## src/rtl/seven_segment_counter_mux.sv

```systemverilog
// Multi-digit BCD up/down seconds counter with prescaler, preload and a time-multiplexed seven-segment scan driver.
// Latency: bcd_out/wrap update on the edge after a step or load; led_out/digit_sel are registered 1 cycle from scan index and digits.
// Backpressure: none; free-running display driver, enable only gates the prescaler and count.
//
// Ports:
//   clk, reset (async, active-low)
//   enable     - prescaler runs while high; count and prescaler hold while low
//   up_down    - 1 counts up, 0 counts down
//   load       - synchronous preload of load_value (nibbles above 9 clamp to 9)
//   load_value - BCD preload, digit i at [4i+3:4i]
//   led_out    - segments {g,f,e,d,c,b,a} of the digit being scanned
//   digit_sel  - one-hot active-high digit enable
//   bcd_out    - current count, BCD
//   wrap       - one-cycle pulse when the count rolls over (99..9 -> 0 or 0 -> 99..9)
module seven_segment_counter_mux #(
  parameter int MAX_COUNT      = 16_000_000,
  parameter int DIGITS         = 4,
  parameter int SCAN_COUNT     = 16_000,
  parameter bit SEG_ACTIVE_LOW = 1'b1,
  parameter bit BLANK_LZ       = 1'b0
) (
  input  logic                  clk,
  input  logic                  reset,
  input  logic                  enable,
  input  logic                  up_down,
  input  logic                  load,
  input  logic [4*DIGITS-1:0]   load_value,
  output logic [6:0]            led_out,
  output logic [DIGITS-1:0]     digit_sel,
  output logic [4*DIGITS-1:0]   bcd_out,
  output logic                  wrap
);

  localparam int PW = (MAX_COUNT > 1) ? $clog2(MAX_COUNT) : 1;
  localparam int SW = (SCAN_COUNT > 1) ? $clog2(SCAN_COUNT) : 1;
  localparam int IW = (DIGITS > 1) ? $clog2(DIGITS) : 1;
  localparam logic [PW-1:0] PRE_LAST  = PW'(MAX_COUNT - 1);
  localparam logic [SW-1:0] SCAN_LAST = SW'(SCAN_COUNT - 1);
  localparam logic [IW-1:0] IDX_LAST  = IW'(DIGITS - 1);
  localparam logic [6:0]    SEG_OFF   = SEG_ACTIVE_LOW ? 7'h7F : 7'h00;

  logic [PW-1:0]            prescaler;
  logic [DIGITS-1:0][3:0]   digit;
  logic [DIGITS-1:0][3:0]   digit_nxt;
  logic [DIGITS-1:0][3:0]   load_clamped;
  logic [DIGITS-1:0]        blank;
  logic                     step;
  logic                     carry;
  logic                     wrap_nxt;
  logic                     zero_above;
  logic [SW-1:0]            scan_cnt;
  logic [IW-1:0]            scan_idx;
  logic                     out_en;
  logic [3:0]               cur_digit;

  // Active-high gfedcba pattern for one BCD digit.
  function automatic logic [6:0] decode(input logic [3:0] d);
    case (d)
      4'd0:    decode = 7'b0111111;
      4'd1:    decode = 7'b0000110;
      4'd2:    decode = 7'b1011011;
      4'd3:    decode = 7'b1001111;
      4'd4:    decode = 7'b1100110;
      4'd5:    decode = 7'b1101101;
      4'd6:    decode = 7'b1111101;
      4'd7:    decode = 7'b0000111;
      4'd8:    decode = 7'b1111111;
      4'd9:    decode = 7'b1101111;
      default: decode = 7'b0000000;
    endcase
  endfunction

  assign step    = enable && (prescaler == PRE_LAST);
  assign bcd_out = digit;

  // Ripple increment/decrement; the carry out of the top digit is the wrap condition.
  always_comb begin
    digit_nxt = digit;
    carry     = 1'b1;
    for (int i = 0; i < DIGITS; i++) begin
      if (carry) begin
        if (up_down) begin
          carry        = (digit[i] == 4'd9);
          digit_nxt[i] = carry ? 4'd0 : digit[i] + 4'd1;
        end else begin
          carry        = (digit[i] == 4'd0);
          digit_nxt[i] = carry ? 4'd9 : digit[i] - 4'd1;
        end
      end
    end
    wrap_nxt = carry;
  end

  always_comb begin
    load_clamped = '0;
    for (int i = 0; i < DIGITS; i++) begin
      load_clamped[i] = (load_value[4*i +: 4] > 4'd9) ? 4'd9 : load_value[4*i +: 4];
    end
  end

  // A digit is blank when it and every digit above it is zero; digit 0 always shows.
  always_comb begin
    blank      = '0;
    zero_above = 1'b1;
    for (int i = DIGITS - 1; i >= 0; i--) begin
      zero_above = zero_above && (digit[i] == 4'd0);
      blank[i]   = BLANK_LZ && (i != 0) && zero_above;
    end
  end

  always_ff @(posedge clk or negedge reset) begin
    if (!reset) begin
      prescaler <= '0;
      digit     <= '0;
      wrap      <= 1'b0;
    end else begin
      wrap <= 1'b0;
      if (load) begin
        digit     <= load_clamped;
        prescaler <= '0;
      end else if (step) begin
        digit     <= digit_nxt;
        prescaler <= '0;
        wrap      <= wrap_nxt;
      end else if (enable) begin
        prescaler <= prescaler + PW'(1);
      end
    end
  end

  always_ff @(posedge clk or negedge reset) begin
    if (!reset) begin
      scan_cnt <= '0;
      scan_idx <= '0;
    end else if (scan_cnt == SCAN_LAST) begin
      scan_cnt <= '0;
      scan_idx <= (scan_idx == IDX_LAST) ? '0 : scan_idx + IW'(1);
    end else begin
      scan_cnt <= scan_cnt + SW'(1);
    end
  end

  assign cur_digit = digit[scan_idx];

  // out_en holds the display dark for the first edge after reset release,
  // so the first lit digit appears on the second edge.
  always_ff @(posedge clk or negedge reset) begin
    if (!reset) begin
      out_en    <= 1'b0;
      digit_sel <= '0;
      led_out   <= SEG_OFF;
    end else begin
      out_en <= 1'b1;
      if (out_en) begin
        digit_sel <= DIGITS'(1) << scan_idx;
        led_out   <= blank[scan_idx] ? SEG_OFF
                   : (SEG_ACTIVE_LOW ? ~decode(cur_digit) : decode(cur_digit));
      end
    end
  end

  for (genvar g = 0; g < DIGITS; g++) begin : g_digit_chk
    assert property (@(posedge clk) disable iff (!reset) digit[g] <= 4'd9);
  end
  assert property (@(posedge clk) disable iff (!reset) $onehot0(digit_sel));
  assert property (@(posedge clk) disable iff (!reset) prescaler <= PRE_LAST);
  assert property (@(posedge clk) !reset |=> led_out == SEG_OFF);

endmodule

```

## config.mk

```make
export PLATFORM = ihp-sg13g2
export DESIGN_NAME = seven_segment_counter_mux
export DESIGN_NICKNAME = d
export VERILOG_FILES = /design/src/rtl/seven_segment_counter_mux.sv
export SDC_FILE = /design/constraint.sdc
export NUM_CORES = 1
export LEC_CHECK = 0
export BUFFER_PORTS_ARGS = -buffer_cell sg13g2_buf_2
export CORE_MARGIN = 22
export CORE_UTILIZATION = 59
export CTS_CLUSTER_DIAMETER = 120
export DETAILED_ROUTE_END_ITERATION = 12
export PLACE_DENSITY_LB_ADDON = 0.12
export SYNTH_ARGS = -nofsm -noshare
export SYNTH_HDL_FRONTEND = slang
export SYNTH_SLANG_ARGS = --single-unit
export TNS_END_PERCENT = 5
```

## constraint.sdc

```tcl
create_clock -name clk -period 1.6 [get_ports clk]
set_input_delay 0.24 -clock clk [delete_from_list [all_inputs] [get_ports clk]]
set_output_delay 0.24 -clock clk [all_outputs]
set_load 0.05 [all_outputs]
```

==> qor.txt, run 1 <==
TritonCTS clock tree = done
Non-Filler Instances = 565
Initial DRT Pass Iterations = 4
Final-report max-slew violation count = 0
Overall die width = 158.5 um
Die area = 0.02511 mm^2
Die height = 158.5 um
Synthesis-to-finish area growth = 10.30%
Clock Path Buffers = 2
Setup TNS = 0 ns
Final Cycle Share = 0.9073
Htree depth = 4
Final Hold Vio Count = 0
Hold Path Sink = bcd_out[6]
Tap cells = 0
Post-Route WL = 13120 um
CTS resizes = 0
Min Tclk post-route = 1.452 ns
Mapped Area = 0.007731 mm^2
Mean post-synth cell area = 16.04 um^2
Starting DRC count in detailed routing = 134
Placed inst area = 0.008060 mm^2
CP required = 1.80 ns
Avg WL per Cell = 23.22 um
R2R Setup Slk = 0.15 ns
Simple-Gate Fraction of Synth Area = 0.2443
Register area = 0.003380 mm^2
Number of diodes = 0
Critical path origin = prescaler[10]
Vias per inst = 6.085
GRT Overall Usage = 0.07334
Warnings, synthesis = 1
Most common cell after layout, fill and taps aside = dfrbpq_1
HPWL after DPL = 10070 um
PnR worst setup slack = 0.1483 ns
Final setup violation count = 0
Min-delay src = load_value[6]
Number of synthesized register bits = 69
Register area share after synthesis = 0.4372
Post-CTS Setup Inserts = 0
Placer's final routability congestion estimate = 0.5150
Placed insts = 535
Clk sink count = 69
Final cell utilization of the core = 0.6583
WS Path Type = register to register
Largest net degree at the start of global routing = 17
Leak pwr = 319.5 nW
Clock Skews = 0.003480 ns
Cell taking the most area after synthesis = dfrbpq_1
Most frequent cells in the layout = 69 x dfrbpq_1, 52 x buf_2, 48 x nor2_1
Area share of the largest cell type after synthesis = 0.4372
Syn Inst Count = 482
CTS Hold Bufs = 0
Pre-CTS setup slack = 0.1115 ns
Reg2reg start = prescaler[10]
Proportion of synthesized area in mux cells = 0.06665
Net Count, Synth = 503
Failing checks = fanout limit
Top Ports = 49
DRC = 0
PD cells = 494.0 mW/mm^2
Outcome = complete, but fails checks
Vias in the first global route = 3455
Initial Util = 0.5968
Worst-Skew Late Latency = 0.33 ns
XOR/XNOR Fraction of Synth Area = 0.08637
Worst Reg2Reg Path Length in Cells = 6
# fillers = 663
Initial antenna violation count = 0
Hold path cells = 3
Fraction of layout instances using a drive strength above 1 = 0.1434
Core Box Area = 0.01295 mm^2
Relative slew slack = 0.8689
Reg-to-reg endpoint = bcd_out[11]
Compound-Gate Fraction of Synth Area = 0.08963
Max cap viols = 0
Cts bufs inserted = 17
Clock transition at path regs = 0.03 ns
Main combinational cell family by area after synthesis = simple AND/OR/NAND/NOR gates
Max-fanout violation count = 1
Critical path launch point type = register
Num rows = 30
Global-route wire length before repair = 21610 um
Remaining global-route overflow = 0
Yosys cell types = 35
Slew @ Worst Pin = 0.3288 ns
Post-route antenna net violation count = 0
Multi-input logic area = 0.003765 mm^2
Worst setup EP type = register
Max IR drop VDD = 0.005282 V
HP Class = input port to register
Number of buffers added on ports = 48
Layout Nets = 577
Root buf cell = buf_4
Vias = 3438
Fmax = 0.6888 GHz
RSZ-0062 raised after global routing = no
Crit-path max FO = 4
Post-Layout Inst Area = 0.008528 mm^2
Dominant cells by area after synthesis = dfrbpq_1 44%, o21ai_1 5.3%, mux2_1 4.7%
Worst EP arrival = 1.65 ns
## cells by family (layout without fill, tap and decap cells)
family	count (synthesis)	in the layout
buffers and inverters	64	147
AOI/OAI and AO/OA	72	72
other	1	1
and+or+nand+nor	206	206
xor gates and xnor gates	46	46
DFF	69	69
muxes	24	24
## worst max-delay path: stages (launching register included)
cell      delay, ns
dfrbpq_1       0.20
or4_1          0.24
nor3_2         0.15
and3_1         0.21
and4_1         0.23
mux2_1         0.19
o21ai_1        0.10
## worst max-delay path by stage
| stage | end | depth (start not counted) |
|---|---|---|
| 2_1_floorplan | bcd_out[9] | 8 |
| 3_3_place_gp | bcd_out[13] | 7 |
| 3_5_place_dp | bcd_out[9] | 6 |
| 4_1_cts | bcd_out[11] | 6 |
| 5_1_grt | bcd_out[14] | 7 |
| 6_report | bcd_out[11] | 6 |
## Yosys cell counts, drive strengths merged
| cell type | count |
|---|---|
| xnor2 | 22 |
| a21oi | 16 |
| xor2 | 24 |
| and3 | 5 |
| inv | 23 |
| and2 | 11 |
| or2 | 9 |
| a21o | 1 |
| or4 | 2 |
| nand2 | 34 |
| dfrbpq | 69 |
| or3 | 1 |
| nand3 | 26 |
| buf | 41 |
| o21ai | 45 |
| nor2b | 10 |
| mux2 | 20 |
| nand2b | 19 |
| nor2 | 48 |
| mux4 | 4 |
| nor3 | 11 |
| a22oi | 5 |
| nor4 | 10 |
| and4 | 3 |
| a221oi | 5 |
| nand3b | 5 |
| tiehi | 1 |
| nand4 | 12 |
## state kept, by name, indices dropped and copies added (netlist names)
register   cells
bcd_out       16
digit_sel      4
led_out        7
out_en         1
prescaler     24
scan_cnt      14
scan_idx       2
wrap           1
## per-layer routing
metal	share of wire	vias to the layer above	routed length (um)	track usage
Metal5	0.0029	-	38	0
Metal4	0.022	4	291	0.0008991
Metal3	0.43	65	5632	0.1096
Metal2	0.55	1517	7158	0.1933
Metal1	-	1852	-	-
## report_power, final
part / internal [mW] / switching (mW) / total [mW]
clock: 0.773 / 0.494 / 1.27
combinational: 0.187 / 0.315 / 0.502
sequential: 2.39 / 0.0496 / 2.44
## cell type report
type | count | share of cell area
Sequential cell | 69 | 0.3964
Multi-Input combinational cell | 348 | 0.4415
Timing Repair Buffer | 96 | 0.09362
Clock inverter | 11 | 0.007021
Tie cell | 1 | 0.0008511
Inverter | 23 | 0.01468
Clock buffer | 17 | 0.04596
## through the flow
step | hold slack (ns) | power (mW)
2_1_floorplan | 0.2590 | 2.832
3_3_place_gp | 0.2734 | 2.958
3_5_place_dp | 0.2764 | 2.969
4_1_cts | 0.07047 | 4.245
5_1_grt | 0.07257 | 4.368
6_report | 0.09069 | 4.212
Power figures use the tool's default switching activity.
==> run 2, diff against run 1 <==
CORE_MARGIN = unset   (was 22)
==> run 2 against run 1 <==
  * The run still ends with fanout limit unresolved
  * Total power rose by 0.17%
  * Fmax decreased by 3.0%
  * Sequential power is essentially flat
  * Clock-buffer cell count unchanged
  * Sequential share of layout area about the same
==> qor.txt, run 2 (synthesized netlist as in run 1, its figures left out) <==
Overall power = 4.220 mW
Final setup violation count = 0
Hold Path Sink = bcd_out[14]
DRC = 0
Die area = 0.02234 mm^2
Initial DRT Pass Iterations = 4
Final Cycle Share = 0.9353
Avg WL per Cell = 22.93 um
CP required = 1.82 ns
Post-Route WL = 12950 um
Internal power = 3.354 mW
Fraction of layout instances using a drive strength above 1 = 0.1381
Sequential share of power = 0.579
Initial Util = 0.6200
Initial antenna violation count = 0
Final-report max-slew violation count = 0
Largest Register = prescaler
Remaining global-route overflow = 0
Number of buffers added on ports = 48
Clock power share = 0.301
Clk sink count = 69
Clock transition at path regs = 0.04 ns
Placer's final routability congestion estimate = 0.4992
Synthesis-to-finish area growth = 10.23%
Crit-path max FO = 5
HPWL after DPL = 9878 um
Post-CTS Setup Inserts = 0
Relative slew slack = 0.8858
Leak pwr = 287.7 nW
Global-route wire length before repair = 21120 um
Largest net degree at the start of global routing = 17
Most common cell after layout, fill and taps aside = dfrbpq_1
Worst Reg2Reg Path Length in Cells = 7
Slew @ Worst Pin = 0.2863 ns
Core Box Area = 0.01247 mm^2
Worst-Skew Late Latency = 0.33 ns
Root buf cell = buf_4
Htree depth = 4
Post-route antenna net violation count = 0
Die height = 149.5 um
Reg-to-reg endpoint = bcd_out[13]
Min-delay src = load_value[14]
Vias per inst = 6.205
CTS resizes = 0
Max IR drop VDD = 0.005889 V
Num rows = 29
PD cells = 495.1 mW/mm^2
Tap cells = 0
WS Path Type = register to register
Layout Nets = 577
Placed inst area = 0.008070 mm^2
Switching pwr = 0.8656 mW
Hold path cells = 3
Clock Path Buffers = 2
Overall die width = 149.5 um
Max cap viols = 0
Vias = 3506
Min Tclk post-route = 1.496 ns
Fmax = 0.6683 GHz
Max reg flops = 24
RSZ-0062 raised after global routing = no
Setup TNS = 0 ns
Starting DRC count in detailed routing = 246
Reg2reg start = prescaler[12]
# fillers = 628
Final Hold Vio Count = 0
Most frequent cells in the layout = 69 x dfrbpq_1, 49 x buf_2, 48 x nor2_1
HP Class = input port to register
Post-Layout Inst Area = 0.008522 mm^2
GRT Overall Usage = 0.08242
TritonCTS clock tree = done
Cts bufs inserted = 17
R2R Setup Slk = 0.10 ns
Failing checks = fanout limit
CTS Hold Bufs = 0
Vias in the first global route = 3491
Number of diodes = 0
Top Ports = 49
Worst EP arrival = 1.71 ns
Max-fanout violation count = 1
Clock Skews = 0.003448 ns
Outcome = complete, but fails checks
Comb power frac = 0.120
Worst setup EP type = register
Critical path launch point type = register
Switching share of total power = 0.2051
## run 2: cell types whose count changed in the layout (fill, tap and decap cells not counted)
cell   before  now
buf_2      52   49
buf_1      43   46
## run 2: worst max-delay path: stages, from the launching register on
cell and delay, ns:
dfrbpq_1 0.20, or4_1 0.24, nor3_2 0.15, and3_1 0.21, nand4_1 0.13, buf_1 0.16
mux2_1 0.16, mux2_1 0.13
## run 2: final cells by class
class	instances	area, um^2	share of cell area
clock inverters	11	59.88	0.007026
repair buffers	96	792.9	0.09304
inverters	23	125.2	0.01469
clock buffers	17	391.9	0.04599
flip-flops and latches	69	3380	0.3966
multi-input cells	348	3765	0.4418
tie cells	1	7.258	0.0008516
## run 2: power by group through the flow
| stage | combinational (mW) | clock [mW] | sequential (mW) |
|---|---|---|---|
| 2_1_floorplan | 0.336 | 0 | 2.50 |
| 3_3_place_gp | 0.495 | 0 | 2.46 |
| 3_5_place_dp | 0.505 | 0 | 2.46 |
| 4_1_cts | 0.508 | 1.30 | 2.44 |
| 5_1_grt | 0.553 | 1.37 | 2.45 |
| 6_report | 0.507 | 1.27 | 2.44 |
## run 2: worst max-delay path by stage
stage	start	end	slack (ns)	depth (start not counted)
2_1_floorplan	bcd_out[0]	bcd_out[9]	0.20	8
3_3_place_gp	prescaler[12]	wrap	0.19	6
3_5_place_dp	prescaler[12]	bcd_out[13]	0.13	7
4_1_cts	prescaler[12]	bcd_out[13]	0.11	7
5_1_grt	prescaler[12]	bcd_out[13]	0.009	7
6_report	prescaler[12]	bcd_out[13]	0.10	7
## run 2: per-stage QoR
stage                     setup slack, ns  hold slack, ns  cells    util
final                              0.1036         0.07620    565  0.6834
after global routing             0.009449         0.05536    565  0.6834
after CTS                          0.1116         0.06421    565  0.6834
after detailed placement           0.1294          0.2786    537  0.6472
after global placement             0.1892          0.2698    537  0.6472
after floorplan                    0.2009          0.2590    482       -
## run 2: layer usage
metal / vias up / wire, um / GRT usage / share of wire
Metal5: - / 0 / 0 / 0
Metal4: 0 / 342 / 0.0002062 / 0.026
Metal3: 74 / 5652 / 0.1295 / 0.44
Metal2: 1578 / 6959 / 0.2087 / 0.54
Metal1: 1854 / - / - / -
==> run 3, diff against run 2 <==
PLACE_DENSITY = 0.93   (was unset)
PLACE_DENSITY_LB_ADDON = unset   (was 0.12)
==> run 3 against run 2 <==
  * The run still ends with fanout limit unresolved
  * Sequential cell count unchanged
  * Sequential power about the same
  * First-iteration DRC count increased by 35%
  * Critical path type unchanged
  * Largest cell class unchanged
  * Highest routed layer is now Metal5
==> qor.txt, run 3 (synthesized netlist as in run 1, its figures left out) <==
Placer's final routability congestion estimate = 0.5015
Max cap viols = 0
Post-Route WL = 13630 um
Most frequent cells in the layout = 69 x dfrbpq_1, 49 x buf_2, 48 x nor2_1
Final Hold Vio Count = 0
Root buf cell = buf_4
WHS = 0.07852 ns
Vias per inst = 6.395
CTS resizes = 0
Top Ports = 49
Initial Util = 0.6200
Clock transition at path regs = 0.03 ns
Final Cycle Share = 0.9210
Layout Nets = 577
Core Box Area = 0.01247 mm^2
WS Path Type = register to register
Clock Path Buffers = 2
Num rows = 29
Tap cells = 0
Vias = 3613
DRC = 0
Initial antenna violation count = 0
Setup TNS = 0 ns
Worst EP arrival = 1.70 ns
Internal power = 3.354 mW
Clock power share = 0.301
Most common cell after layout, fill and taps aside = dfrbpq_1
GRT Overall Usage = 0.08708
Final setup violation count = 0
PD cells = 496.5 mW/mm^2
Placed insts = 537
Clk sink count = 69
Fmax = 0.6786 GHz
RSZ-0062 raised after global routing = no
Max IR drop VDD = 0.01034 V
Switching pwr = 0.8741 mW
Max reg flops = 24
Min Tclk post-route = 1.474 ns
Final-report max-slew violation count = 0
Relative slew slack = 0.8776
Largest net degree at the start of global routing = 17
Htree depth = 4
Crit-path max FO = 4
Non-Filler Instances = 565
Metal4 wire length = 483 um
Avg WL per Cell = 24.13 um
Vias in the first global route = 3531
Leak pwr = 298.9 nW
HPWL after DPL = 10390 um
Number of buffers added on ports = 48
Overall die width = 149.5 um
HP Class = input port to register
Post-CTS Setup Inserts = 0
Sequential share of power = 0.577
Critical path launch point type = register
CTS Hold Bufs = 0
Post-route antenna net violation count = 0
Fraction of layout instances using a drive strength above 1 = 0.1363
Number of diodes = 0
Global-route wire length before repair = 22170 um
Starting DRC count in detailed routing = 333
Final cell utilization of the core = 0.6828
Post-Layout Inst Area = 0.008515 mm^2
Switching share of total power = 0.2068
CP required = 1.82 ns
Die area = 0.02234 mm^2
Worst-Skew Late Latency = 0.34 ns
Comb power frac = 0.122
Failing checks = fanout limit
Largest Register = prescaler
Synthesis-to-finish area growth = 10.14%
Initial DRT Pass Iterations = 4
# fillers = 579
Cts bufs inserted = 17
Metal3 Routed Length = 5566 um
Remaining global-route overflow = 0
Worst setup EP type = register
Clock Skews = 0.006787 ns
Max-fanout violation count = 1
Outcome = complete, but fails checks
Slew @ Worst Pin = 0.3069 ns
Placed inst area = 0.008063 mm^2
TritonCTS clock tree = done
Metal2 wire length = 7567 um
Die height = 149.5 um
## run 3: worst paths after layout
check | start | end | slack [ns] | cells past startpoint
max | prescaler[12] | bcd_out[9] | 0.13 | 6
min | load_value[14] | bcd_out[14] | 0.08 | 3
max reg2reg | prescaler[12] | bcd_out[9] | 0.13 | 6
min reg2reg | scan_cnt[3] | scan_cnt[3] | 0.28 | 1
max in group asynchronous | reset | scan_cnt[12] | 0.92 | 3
min in group asynchronous | reset | bcd_out[10] | 0.15 | 1
## run 3: worst max-delay path, cell delays in order (launching register included)
cell and delay (ns):
dfrbpq_1 0.21, or4_1 0.25, nor3_2 0.16, and3_1 0.21
and4_1 0.23, mux2_1 0.19, mux2_1 0.11
## run 3: stage by stage
step | power [mW] | setup WS, ns
floorplan | 2.832 | 0.2009
global placement | 2.950 | 0.1786
detailed placement | 2.974 | 0.1039
CTS | 4.250 | 0.1298
global route | 4.378 | 0.02386
finish | 4.228 | 0.1264
## run 3: layer usage
layer   vias to the layer above  track usage  share of wire
Metal5                        -            0         0.0011
Metal4                        2            0          0.035
Metal3                      121       0.1245           0.41
Metal2                     1642       0.2365           0.56
Metal1                     1848            -              -
## run 3: final cells by class
cell class	count	area (um^2)	area share
inverter	23	125.2	0.01470
timing repair buffer	96	785.6	0.09227
clock buffer	17	391.9	0.04603
multi-input combinational	348	3765	0.4421
sequential	69	3380	0.3970
tie	1	7.258	0.0008523
clock inverter	11	59.88	0.007032
## run 3: power groups by stage
stage               Sequential [mW]  Clock [mW]  Combinational [mW]
global route                   2.44        1.37               0.563
CTS                            2.44        1.29               0.518
finish                         2.44        1.27               0.518
floorplan                      2.50           0               0.336
detailed placement             2.46           0               0.514
global placement               2.46           0               0.493
